### src/rtl/rv_inst_encoder.sv
// rv_inst_encoder: turns symbolic ADDI/BNE/LUI commands into RV32I words and
// streams them to consecutive instruction-memory word addresses through a
// one-entry output register. Illegal commands are consumed and flagged on err.
module rv_inst_encoder #(
  parameter int AW = 10
) (
  input  logic          clk,
  input  logic          reset_n,
  input  logic          start,
  input  logic [AW-1:0] start_addr,
  input  logic          cmd_valid,
  output logic          cmd_ready,
  input  logic [1:0]    cmd_op,
  input  logic [4:0]    cmd_rd,
  input  logic [4:0]    cmd_rs1,
  input  logic [4:0]    cmd_rs2,
  input  logic [31:0]   cmd_imm,
  output logic          im_we,
  input  logic          im_ready,
  output logic [AW-1:0] im_addr,
  output logic [31:0]   im_wdata,
  output logic          err,
  output logic          full,
  output logic [AW:0]   wr_count
);

  localparam logic [1:0] OP_ADDI = 2'd0;
  localparam logic [1:0] OP_BNE  = 2'd1;
  localparam logic [1:0] OP_LUI  = 2'd2;

  localparam logic [6:0] OPC_OPIMM  = 7'b0010011;
  localparam logic [6:0] OPC_BRANCH = 7'b1100011;
  localparam logic [6:0] OPC_LUI    = 7'b0110111;

  localparam logic [AW:0] CNT_MAX = {1'b1, {AW{1'b0}}};

  logic          s1_valid_q, s1_valid_d;
  logic [31:0]   s1_data_q,  s1_data_d;
  logic [AW-1:0] ptr_q,      ptr_d;
  logic          full_q,     full_d;
  logic [AW:0]   cnt_q,      cnt_d;
  logic          err_q,      err_d;

  logic        accept;
  logic        drain;
  logic        legal;
  logic [31:0] enc_word;

  // Handshake: blocked during start, once full, or while the stage is stuck.
  always_comb begin
    cmd_ready = reset_n & ~start & ~full_q & (~s1_valid_q | im_ready);
    accept    = cmd_valid & cmd_ready;
    drain     = s1_valid_q & im_ready;
  end

  // Range check and RV32I encoding of the presented command.
  always_comb begin
    legal    = 1'b0;
    enc_word = 32'd0;
    case (cmd_op)
      OP_ADDI: begin
        legal    = ($signed(cmd_imm) >= -32'sd2048) && ($signed(cmd_imm) <= 32'sd2047);
        enc_word = {cmd_imm[11:0], cmd_rs1, 3'b000, cmd_rd, OPC_OPIMM};
      end
      OP_BNE: begin
        legal    = ($signed(cmd_imm) >= -32'sd4096) && ($signed(cmd_imm) <= 32'sd4094)
                   && !cmd_imm[0];
        enc_word = {cmd_imm[12], cmd_imm[10:5], cmd_rs2, cmd_rs1, 3'b001,
                    cmd_imm[4:1], cmd_imm[11], OPC_BRANCH};
      end
      OP_LUI: begin
        legal    = 1'b1;
        enc_word = {cmd_imm[19:0], cmd_rd, OPC_LUI};
      end
      default: begin
        legal    = 1'b0;
        enc_word = 32'd0;
      end
    endcase
  end

  // Next-state for stage register, write pointer, full flag, count and err.
  always_comb begin
    s1_valid_d = s1_valid_q;
    s1_data_d  = s1_data_q;
    ptr_d      = ptr_q;
    full_d     = full_q;
    cnt_d      = cnt_q;
    err_d      = 1'b0;
    if (start) begin
      // A pending word is discarded even if the memory would take it now.
      s1_valid_d = 1'b0;
      ptr_d      = start_addr;
      full_d     = 1'b0;
      cnt_d      = '0;
    end else begin
      if (drain) begin
        s1_valid_d = 1'b0;
        ptr_d      = ptr_q + AW'(1);
        if (&ptr_q) full_d = 1'b1;
        if (cnt_q != CNT_MAX) cnt_d = cnt_q + (AW+1)'(1);
      end
      if (accept) begin
        if (legal) begin
          s1_valid_d = 1'b1;
          s1_data_d  = enc_word;
        end else begin
          err_d = 1'b1;
        end
      end
    end
  end

  // State registers with synchronous active-low reset.
  always_ff @(posedge clk) begin
    if (!reset_n) begin
      s1_valid_q <= 1'b0;
      s1_data_q  <= 32'd0;
      ptr_q      <= '0;
      full_q     <= 1'b0;
      cnt_q      <= '0;
      err_q      <= 1'b0;
    end else begin
      s1_valid_q <= s1_valid_d;
      s1_data_q  <= s1_data_d;
      ptr_q      <= ptr_d;
      full_q     <= full_d;
      cnt_q      <= cnt_d;
      err_q      <= err_d;
    end
  end

  // Outputs come straight from registered state.
  always_comb begin
    im_we    = s1_valid_q;
    im_addr  = ptr_q;
    im_wdata = s1_data_q;
    err      = err_q;
    full     = full_q;
    wr_count = cnt_q;
  end

endmodule

### config.mk
export PLATFORM = asap7
export DESIGN_NAME = rv_inst_encoder
export DESIGN_NICKNAME = d
export VERILOG_FILES = /design/src/rtl/rv_inst_encoder.sv
export SDC_FILE = /design/constraint.sdc
export NUM_CORES = 1
export LEC_CHECK = 0
export ABC_AREA = 1
export BUFFER_PORTS_ARGS = -buffer_cell BUFx2_ASAP7_75t_R
export CORE_MARGIN = 1
export CORE_UTILIZATION = 35
export CORNER = TC
export DETAILED_ROUTE_END_ITERATION = 8
export SYNTH_ARGS = -nofsm -noshare
export SYNTH_HDL_FRONTEND = slang
export SYNTH_SLANG_ARGS = --single-unit
### constraint.sdc
# times in ps, capacitances in fF
create_clock -name clk -period 764 [get_ports clk]
set_clock_uncertainty 5 [all_clocks]
set_input_delay 0 -clock clk [delete_from_list [all_inputs] [get_ports clk]]
set_output_delay 0 -clock clk [all_outputs]
set_load 2 [all_outputs]
# ---- Word level (Yosys, flattened, before mapping)
# Index checks and enable logic that the tools add are counted.
dict set report classes {
  addsub 2
  n_lt_le_gt_ge 4
  n_eq_ne 3
  mux 8
  bitwise 11
  reduce_logical 11
}
# cell n
set ops {}
lappend ops {{32-bit case mux with 3 select lines} 1}
lappend ops {{32-bit by 12-bit greater-or-equal comparator with 1-bit output, second input constant} 1}
lappend ops {{32-bit by 13-bit greater-or-equal comparator with 1-bit output, second input constant} 1}
lappend ops {{32-bit by 12-bit less-or-equal comparator with 1-bit output, second input constant} 1}
lappend ops {{32-bit by 13-bit less-or-equal comparator with 1-bit output, second input constant} 1}
lappend ops {{10-bit 2-to-1 mux} 2}
lappend ops {{11-bit by 1-bit adder with 11-bit output, second input constant} 1}
lappend ops {{11-bit != test, second input constant} 1}
lappend ops {{11-bit AND reduction} 1}
lappend ops {{10-bit by 1-bit adder with 10-bit output, second input constant} 1}
lappend ops {{1-bit bitwise AND} 5}
lappend ops {{1-bit inverter} 5}
lappend ops {{1-bit 2-to-1 mux} 4}
lappend ops {{1-bit logical AND} 3}
lappend ops {{1-bit case mux with 3 select lines} 1}
lappend ops {{3-bit AND reduction} 1}
lappend ops {{3-bit OR reduction} 1}
lappend ops {{2-bit by 1-bit equality test with 1-bit output, second input constant} 1}
lappend ops {{2-bit equality test, second input constant} 1}
lappend ops {{2-bit zero test} 1}
lappend ops {{2-bit AND reduction} 1}
lappend ops {{2-bit nonzero test} 1}
lappend ops {{2-bit OR reduction} 1}
lappend ops {{1-bit zero test} 1}
lappend ops {{1-bit OR} 1}
dict set report word_totals {
  reg_bits 56
  out_inout_bits 57
}

# ---- Depth between registers and ports, before layout
# Gate-level depths: netlist (run 1).
dict set report logic_depth {
  word_depth 7
  mapped_depth 14
}

# ---- Worst setup path before layout (run 1)
# Ideal clock, no wire load.
dict set report synth_path {
  path_type {register to register}
  startpoint {register cnt_q[0] (netlist: wr_count[0])}
  endpoint {register cnt_q[9] (netlist: wr_count[9])}
  setup_time_ps 21.1
  t_arrival_ps 253.7
  required_ps 737.9
  path_slack_ps 484.2
  path_stages_with_launch 11
  n_path_buf 0
  period_less_slack_ps 279.8
  cell_sequence {DFFHQNx1 -> NOR2x1 -> NAND2x1 -> NOR2x1 -> NAND2x1 -> NOR2x1 -> NAND2x1 -> NOR2x1 -> XOR2x2 -> NAND2x1 -> AOI21x1}
}
dict set report synth_between {
  elab_chain_len 2
}
# element line
set synth_rtl {}
lappend synth_rtl {{start: declaration} 41} ;# logic [AW:0] cnt_q, cnt_d;
lappend synth_rtl {{start signal: assignment} 128} ;# cnt_q <= cnt_d;
lappend synth_rtl {{parallel branches: the longest is 2 deep, another holds 11-bit by 1-bit adder with 11-bit output} --}
# Several ways; the timed one is not identified.
# A chain may end at the register's enable or synchronous reset.

# ---- Final worst setup path (run 1)
dict set report layout_path {
  startpoint {input reset_n}
  endpoint {register s1_data_q[12] (netlist: im_wdata[12])}
}
dict set report layout_between {
  elab_chain_len 5
}
# element line
set layout_rtl {}
lappend layout_rtl {{start: declaration} 8} ;# input logic reset_n,
lappend layout_rtl {{1-bit bitwise AND (3 in series)} 51} ;# cmd_ready = reset_n & ~start & ~full_q & (~s1_valid_q | im_ready);
lappend layout_rtl {{1-bit bitwise AND} 52} ;# accept = cmd_valid & cmd_ready;
lappend layout_rtl {{3-bit AND reduction (no source line)} --}
lappend layout_rtl {{end signal: assignment} 125} ;# s1_data_q <= s1_data_d;
lappend layout_rtl {{end: declaration} 38} ;# logic [31:0] s1_data_q, s1_data_d;
# Parallel ways exist; a longest one is shown, timed or not.

==> results.sh, run 1 <==
export IMPL_outcome="complete, no violations"
export IMPL_critPathLaunchType="input pin"
export IMPL_rsz0062_at_grt="false"
export IMPL_synth_cell_types=34
export IMPL_drc=0
export IMPL_path_max_fanout=34
export IMPL_critical_path_class="in -> reg"
export IMPL_p_leak_nw=61.5
export IMPL_clkSinkCount=54
export IMPL_grt_first_pass_wirelength_um=2050
export IMPL_grt_ovfl_total=0
export IMPL_synth_compound_area_share=0.288
export IMPL_route_detailed_wl_per_inst_um=1.69
export IMPL_initialDrtViolationCount=53
export IMPL_dp_hpwl_um=965
export IMPL_power_density_nw_per_um2=2780
export IMPL_end_kind="flip-flop"
export IMPL_yosys_area_share_simple=0.291
export IMPL_fillers=817
export IMPL_synth_comb_area_leader="simple AND/OR/NAND/NOR gates"
export IMPL_fin_tns_setup_ps=0
export IMPL_synthArstFlopShare=0
export IMPL_place_ws_ps=312
export IMPL_grt_max_degree=35
export IMPL_hold_violations=0
export IMPL_start_util=0.353
export IMPL_place_congestion=0.558
export IMPL_fp_dieH_um=14.5
export IMPL_finalNonFillerCells=738
export IMPL_finalCriticalPeriod_ps=394
export IMPL_cts_made_buffers=5
export IMPL_cp_required_ps=804
export IMPL_diodes=0
export IMPL_vias_per_cell=6.10
export IMPL_layout_common_cells="BUFx2, INVx1, DFFHQNx1, NOR2x1, AOI21x1"
export IMPL_setup_violations_final=0
export IMPL_cts_hold_buf=90
export IMPL_yosysSeqAreaShare=0.288
export IMPL_grt_use_total=0.0732
export IMPL_ctsRootBufferMaster="BUFx4"
export IMPL_synth_fa_ha_area_frac=0
export IMPL_ios=121
export IMPL_drt_pass1_iter_count=4
export IMPL_cts_resized=0
export IMPL_synth_warnings=1
export IMPL_synth_cells=452
export IMPL_synth_xor_area_share=0.0235
export IMPL_syn_cell_area_um2=54.7
export IMPL_hp_class="in -> reg"
export IMPL_synthesis_nets=516
export IMPL_clk_path_buf_depth=2
export IMPL_rows=46
export IMPL_fmax_mhz=2540
export IMPL_vias=4500
export IMPL_drive_above_1_share=0.415
export IMPL_slew_viol_final=0
export IMPL_maxSlewHeadroom=0.408
export IMPL_fin_ws_ps=370
export IMPL_core_um2=155
export IMPL_htreeDepth=2
export IMPL_cts_tree="done"
export IMPL_tightestPinTransition_ps=189
export IMPL_areaGrowthSynthToFinish_pct=31.2
export IMPL_synthFlopType="DFFHQNx1"
export IMPL_post_cts_repair_setup_buffers=0
export IMPL_post_place_cells=639
export IMPL_ys_seq_elements=54
export IMPL_clock_latency_ps=61
export IMPL_grt_pass1_vias=4395
export IMPL_ant_nets=0
export IMPL_path_clk_slew_ps=31
export IMPL_peakVddDrop_uv=1210
export IMPL_cap_violations=0
export IMPL_die_w_um=14.5
export IMPL_routed_wl_um=1250
export IMPL_avgSynthCellArea_um2=0.121
export IMPL_layout_commonest_cell="BUFx2"
export IMPL_timing_final_crit_share=0.515
export IMPL_dieArea_um2=210
export IMPL_nets=709
export IMPL_arrival_ps=433
export IMPL_io_buffers=119
export IMPL_multi_input_area_um2=33.0
export IMPL_seq_area_um2=15.7
-- per-stage QoR --
step	cell area (µm²)	total power, mW	utilization	hold WS (ps)
2_1_floorplan	54.7	0.118	-	3.55
3_3_place_gp	63.7	0.127	0.411	24.2
4_1_cts	71.7	0.200	0.463	0.0336
5_1_grt	71.8	0.204	0.463	0.831
6_report	71.8	0.199	0.463	1.93
3_5_place_dp	63.7	0.127	0.411	24.1
-- state kept, by name (all words and copies together) (netlist names) --
name,flops
err,1
full,1
im_we,1
im_addr,10
wr_count,11
im_wdata,30
-- Yosys cell counts (2+ instances only) --
master	instances	share of area
AND2x2	13	0.021
AND3x1	11	0.018
AND4x1	2	0.0037
AO21x1	12	0.019
AO22x1	21	0.050
AOI21x1	42	0.090
AOI22x1	3	0.0080
BUFx12f	2	0.0096
BUFx2	10	0.013
BUFx3	12	0.019
DFFHQNx1	54	0.29
INVx1	75	0.060
INVx2	2	0.0021
NAND2x1	38	0.061
NAND2x2	2	0.0053
NAND3x1	32	0.094
NOR2x1	43	0.069
OA211x2	3	0.0064
OA21x2	16	0.030
OAI21x1	36	0.077
OR3x1	3	0.0048
XOR2x2	8	0.023
-- cell type report --
class	count	share of cell area
repair buffers	211	0.215
tie cells	1	0.000609
clock buffers	7	0.0193
clock inverters	1	0.00102
well taps	92	0.0374
inverters	78	0.0483
flip-flops and latches	54	0.219
multi-input cells	294	0.459
-- report_power, final --
group          switching, mW  total (mW)  internal, mW
Sequential          0.000964      0.0861        0.0852
Clock                 0.0290      0.0675        0.0385
Combinational         0.0253      0.0456        0.0203
Total                 0.0552       0.199         0.144
-- cells by family (layout without fill, tap and decap cells) --
family                 Yosys count  after routing
AO/OA/AOI/OAI                  136            136
buffers and inverters          103            297
other                            1              1
flip-flops                      54             54
AND/OR/NAND/NOR                150            150
XOR/XNOR                         8              8
-- metal layers --
metal	GRT usage	wire length, µm	share of wire	vias up
M7	0	0	0	-
M6	0	0	0	0
M5	0.0201	42	0.034	0
M4	0.0272	124	0.099	51
M3	0.142	579	0.46	225
M2	0.167	503	0.40	2365
M1	-	-	-	1859
-- path summary, 6_finish.rpt --
kind | start | endpoint | slack [ps] | cells past startpoint
worst max register to register | im_we | im_wdata[12] | 385 | 8
worst min-delay path | cmd_op[1] | im_wdata[14] | 2 | 5
worst max-delay path | reset_n | im_wdata[12] | 370 | 9
worst min register to register | im_wdata[1] | im_wdata[1] | 51 | 1
-- critical path: stages --
cell	delay [ps]
BUFx2	16
BUFx2	24
INVx3	58
NOR2x1	73
AND3x4	50
AND2x4	45
INVx2	106
OAI21x1	25
AOI21x1	15
Power figures use the tool's default switching activity.
==> inputs of run 2 (changes only) <==
==> constraint.sdc (replaced) <==
# times in ps, capacitances in fF
create_clock -name clk -period 346 [get_ports clk]
set_clock_uncertainty 5 [all_clocks]
set_input_delay 0 -clock clk [delete_from_list [all_inputs] [get_ports clk]]
set_output_delay 0 -clock clk [all_outputs]
set_load 2 [all_outputs]
==> run 2 against run 1 <==
Compared with the run above: sequential power grew 120%; non-clock buffer count grew 23; largest power group unchanged; clock power increased by 87%.
==> results.sh, run 2 (synthesis results as in run 1) <==
export IMPL_outcome="complete, no violations"
export IMPL_clkSinkCount=54
export IMPL_setup_violations_final=0
export IMPL_slew_viol_final=0
export IMPL_vias=4519
export IMPL_core_um2=155
export IMPL_fmax_mhz=3130
export IMPL_final_area_um2=73.3
export IMPL_ios=121
export IMPL_initialDrtViolationCount=66
export IMPL_fp_dieH_um=14.5
export IMPL_p_leak_nw=63.7
export IMPL_cts_made_buffers=5
export IMPL_fin_tns_setup_ps=0
export IMPL_dieArea_um2=210
export IMPL_nets=732
export IMPL_drt_pass1_iter_count=3
export IMPL_min_path_cells=5
export IMPL_peakVddDrop_uv=2480
export IMPL_cap_violations=0
export IMPL_critical_path_class="reg -> reg"
export IMPL_grt_first_pass_wirelength_um=2040
export IMPL_critPathLaunchType="flip-flop"
export IMPL_die_w_um=14.5
export IMPL_timing_final_crit_share=0.924
export IMPL_holdPathEnd="im_wdata[24]"
export IMPL_cts_resized=0
export IMPL_cp_required_ps=387
export IMPL_drive_above_1_share=0.435
export IMPL_fillers=814
export IMPL_worstReg2RegEnd="im_wdata[9]"
export IMPL_route_detailed_wl_per_inst_um=1.65
export IMPL_place_congestion=0.558
export IMPL_arrival_ps=361
export IMPL_dp_hpwl_um=988
export IMPL_hold_violations=0
export IMPL_tightestPinTransition_ps=181
export IMPL_diodes=0
export IMPL_power_density_nw_per_um2=5750
export IMPL_largest_register_ffs=30
export IMPL_min_from="cmd_rs2[4]"
export IMPL_r2r_slack_ps=26
export IMPL_cts_tree="done"
export IMPL_end_kind="flip-flop"
export IMPL_cts_hold_buf=107
export IMPL_drc=0
export IMPL_ant_nets=0
export IMPL_rr_worst_depth=9
export IMPL_grt_max_degree=34
export IMPL_maxSlewHeadroom=0.433
export IMPL_areaGrowthSynthToFinish_pct=34.1
export IMPL_post_cts_repair_setup_buffers=0
export IMPL_r2r_start="im_we"
export IMPL_grt_ovfl_total=0
export IMPL_io_buffers=119
export IMPL_start_util=0.353
export IMPL_clk_path_buf_depth=2
export IMPL_layout_common_cells="BUFx2, INVx1, DFFHQNx1, NOR2x1, AOI21x1"
export IMPL_vias_per_cell=5.94
export IMPL_finalCriticalPeriod_ps=320
export IMPL_hp_class="in -> reg"
export IMPL_htreeDepth=2
export IMPL_path_max_fanout=30
export IMPL_clock_latency_ps=61
export IMPL_rows=46
export IMPL_path_clk_slew_ps=33
export IMPL_ctsRootBufferMaster="BUFx4"
export IMPL_grt_use_total=0.0740
export IMPL_rsz0062_at_grt="false"
export IMPL_layout_commonest_cell="BUFx2"
export IMPL_grt_pass1_vias=4336
export IMPL_placed_cell_area_um2=64.4
export IMPL_routed_wl_um=1260
==> run 2: worst max-delay path by stage <==
stage / from / end / cells past startpoint
after global placement: wr_count[0] / wr_count[9] / 10
after detailed placement: wr_count[0] / wr_count[9] / 10
final: im_we / im_wdata[9] / 9
after floorplan: wr_count[0] / wr_count[9] / 10
after CTS: im_we / im_wdata[29] / 9
after global routing: im_we / im_wdata[29] / 9
==> run 2: area by class of cell <==
type	count	area, µm²	area share
Clock buffer	7	1.06	0.0145
Sequential cell	54	15.7	0.215
Inverter	78	3.47	0.0473
Tap cell	92	2.68	0.0366
Clock inverter	1	0.117	0.00159
Timing Repair Buffer	234	17.2	0.235
Multi-Input combinational cell	294	33.0	0.450
Tie cell	1	0.0437	0.000596
==> run 2: critical path, stage by stage, from the launching register on <==
cell and delay [ps]:
DFFHQNx1 67, NOR2x1 17, BUFx2 21, INVx1 14, AND3x4 29, AND2x4 20
BUFx3 67, NAND3x1 18, BUFx2 25, AOI21x1 11
==> run 2: metal layers <==
| metal | track usage | routed length, µm | vias to the layer above |
|---|---|---|---|
| M5 | 0.0218 | 47 | 0 |
| M3 | 0.143 | 577 | 222 |
| M2 | 0.170 | 516 | 2339 |
| M7 | 0 | 0 | - |
| M6 | 0 | 0 | 0 |
| M1 | - | - | 1905 |
| M4 | 0.0255 | 113 | 53 |
==> run 2: power by group <==
group | leakage, nW | internal, mW | total [mW] | switching [mW]
logic | 50.1 | 0.0482 | 0.105 | 0.0565
registers | 11.9 | 0.188 | 0.190 | 0.00208
clock network | 1.60 | 0.0625 | 0.126 | 0.0640
==> run 2: through the flow <==
step / util / total power [mW] / hold slack (ps) / worst slack (ps) / std cells
3_3_place_gp: 0.415 / 0.283 / 22.9 / 60.3 / 646
4_1_cts: 0.473 / 0.424 / 0.126 / 28.2 / 761
2_1_floorplan: - / 0.261 / 3.55 / 66.2 / 452
3_5_place_dp: 0.415 / 0.283 / 23.3 / 55.7 / 646
6_report: 0.473 / 0.421 / 0.679 / 26.2 / 761
5_1_grt: 0.473 / 0.435 / 0.110 / 16.7 / 761
==> inputs of run 3 (changes only) <==
--- a/config.mk
+++ b/config.mk
@@ -6,11 +6,11 @@
 export NUM_CORES = 1
 export LEC_CHECK = 0
 export ABC_AREA = 1
-export BUFFER_PORTS_ARGS = -buffer_cell BUFx2_ASAP7_75t_R
 export CORE_MARGIN = 1
 export CORE_UTILIZATION = 35
 export CORNER = TC
 export DETAILED_ROUTE_END_ITERATION = 8
+export DONT_BUFFER_PORTS = 1
 export SYNTH_ARGS = -nofsm -noshare
 export SYNTH_HDL_FRONTEND = slang
 export SYNTH_SLANG_ARGS = --single-unit
==> constraint.sdc (replaced) <==
# times in ps, capacitances in fF
create_clock -name clk -period 343 [get_ports clk]
set_clock_uncertainty 5 [all_clocks]
set_input_delay 0 -clock clk [delete_from_list [all_inputs] [get_ports clk]]
set_output_delay 0 -clock clk [all_outputs]
set_load 2 [all_outputs]
==> run 3 against run 2 <==
Compared with the run above: sequential cell count stayed put; combinational power is 17% lower; maximum frequency is 1.9% lower; critical path type unchanged; setup slack worse by 9.3 ps; routed wire length is 2.9% higher; cell count is 12% lower.
==> results.sh, run 3 (synthesis results as in run 1) <==
export IMPL_outcome="complete, no violations"
export IMPL_core_um2=155
export IMPL_place_ws_ps=52.6
export IMPL_htreeDepth=2
export IMPL_layout_commonest_cell="BUFx2"
export IMPL_peakVddDrop_uv=2940
export IMPL_clock_latency_ps=61
export IMPL_p_leak_nw=56.5
export IMPL_timing_final_crit_share=0.951
export IMPL_setup_violations_final=0
export IMPL_post_place_cells=523
export IMPL_critical_path_class="reg -> reg"
export IMPL_arrival_ps=372
export IMPL_diodes=0
export IMPL_clk_path_buf_depth=2
export IMPL_ctsRootBufferMaster="BUFx4"
export IMPL_largest_register_ffs=30
export IMPL_hold_violations=0
export IMPL_clkSinkCount=54
export IMPL_tightestPinTransition_ps=186
export IMPL_io_buffers=0
export IMPL_layout_common_cells="BUFx2, INVx1, DFFHQNx1, NOR2x1, AOI21x1"
export IMPL_cts_tree="done"
export IMPL_finalCriticalPeriod_ps=326
export IMPL_areaGrowthSynthToFinish_pct=22.1
export IMPL_critPathLaunchType="flip-flop"
export IMPL_nets=643
export IMPL_fin_ws_ps=16.9
export IMPL_initialDrtViolationCount=44
export IMPL_wl_m4_um=178
export IMPL_fp_dieH_um=14.5
export IMPL_route_detailed_wl_per_inst_um=1.92
export IMPL_cap_violations=0
export IMPL_place_congestion=0.596
export IMPL_fillers=805
export IMPL_rsz0062_at_grt="false"
export IMPL_dieArea_um2=210
export IMPL_grt_ovfl_total=0
export IMPL_ant_nets=0
export IMPL_critPathTopFamily="buffers and inverters"
export IMPL_ios=121
export IMPL_grt_use_total=0.0741
export IMPL_cp_required_ps=389
export IMPL_power_density_nw_per_um2=6010
export IMPL_dp_hpwl_um=931
export IMPL_top_layer="M5"
export IMPL_path_clk_slew_ps=31
export IMPL_routed_wl_um=1290
export IMPL_grt_first_pass_wirelength_um=1970
export IMPL_grt_pass1_vias=3937
export IMPL_start_util=0.353
export IMPL_finalNonFillerCells=672
export IMPL_maxSlewHeadroom=0.420
export IMPL_cp_cell_sequence="NOR2x1, BUFx2, INVx1, AND3x4, AND2x4, INVx2, OAI21x1, AOI21x1, BUFx2"
export IMPL_drive_above_1_share=0.348
export IMPL_cts_resized=0
export IMPL_hp_class="in -> reg"
export IMPL_die_w_um=14.5
export IMPL_slew_viol_final=0
export IMPL_route_m3_wl_um=607
export IMPL_grt_max_degree=34
export IMPL_end_kind="flip-flop"
export IMPL_critical_path_most_common_cell="BUFx2"
export IMPL_rows=46
export IMPL_cp_slowest_cell="INVx2"
export IMPL_drc=0
export IMPL_vias_per_cell=6.31
export IMPL_path_max_fanout=30
export IMPL_fmax_mhz=3070
export IMPL_vias=4239
export IMPL_wl_m2_um=454
export IMPL_critPathBufInv=4
export IMPL_fin_tns_setup_ps=0
export IMPL_critical_path_max_stage_delay_ps=77
export IMPL_drt_pass1_iter_count=3
export IMPL_cts_made_buffers=5
## run 3: metal layers
layer | vias up | GRT usage
M7 | - | 0
M6 | 0 | 0
M5 | 0 | 0.0191
M4 | 58 | 0.0447
M3 | 272 | 0.146
M2 | 2182 | 0.152
M1 | 1727 | -
## run 3: worst paths after layout
| path | slack (ps) | start | endpoint | cells after the start |
|---|---|---|---|---|
| max | 17 | im_we | im_wdata[17] | 9 |
| min | 0.9 | cmd_imm[31] | err | 5 |
| max reg2reg | 17 | im_we | im_wdata[17] | 9 |
| min reg2reg | 48 | im_wdata[1] | im_wdata[1] | 1 |
## run 3: repair_timing
item                      4_1_cts  5_1_grt
setup buffers                   0        0
hold endpoints to repair       54       20
hold buffers                  109       32
## run 3: final cells by class
class / instances / area (µm²) / area share
inverters: 78 / 3.47 / 0.0520
clock buffers: 7 / 1.02 / 0.0153
well taps: 92 / 2.68 / 0.0402
multi-input cells: 294 / 33.0 / 0.494
tie cells: 1 / 0.0437 / 0.000655
repair buffers: 145 / 10.7 / 0.161
clock inverters: 1 / 0.0729 / 0.00109
flip-flops and latches: 54 / 15.7 / 0.236
## run 3: stage by stage
step                      power, mW  cell area, µm²  hold slack, ps   util
after floorplan               0.263            54.7            3.55      -
after detailed placement      0.261            55.4          -0.466  0.358
final                         0.401            66.8           0.912  0.431
after global routing          0.413            66.8           0.584  0.431
after CTS                     0.397            64.4           -34.3  0.416
after global placement        0.261            55.4          -0.937  0.358
## run 3: tightest hold or removal path, delay by kind of cell
kind / cells / cell delay, ps
AO/OA/AOI/OAI: 2 / 22
buffers and inverters: 1 / 31
AND/OR/NAND/NOR: 2 / 24
## run 3: power by group
group	switching [mW]	total, mW	internal [mW]
logic	0.0497	0.0876	0.0378
clock network	0.0619	0.121	0.0596
registers	0.00213	0.192	0.190
total	0.114	0.401	0.287
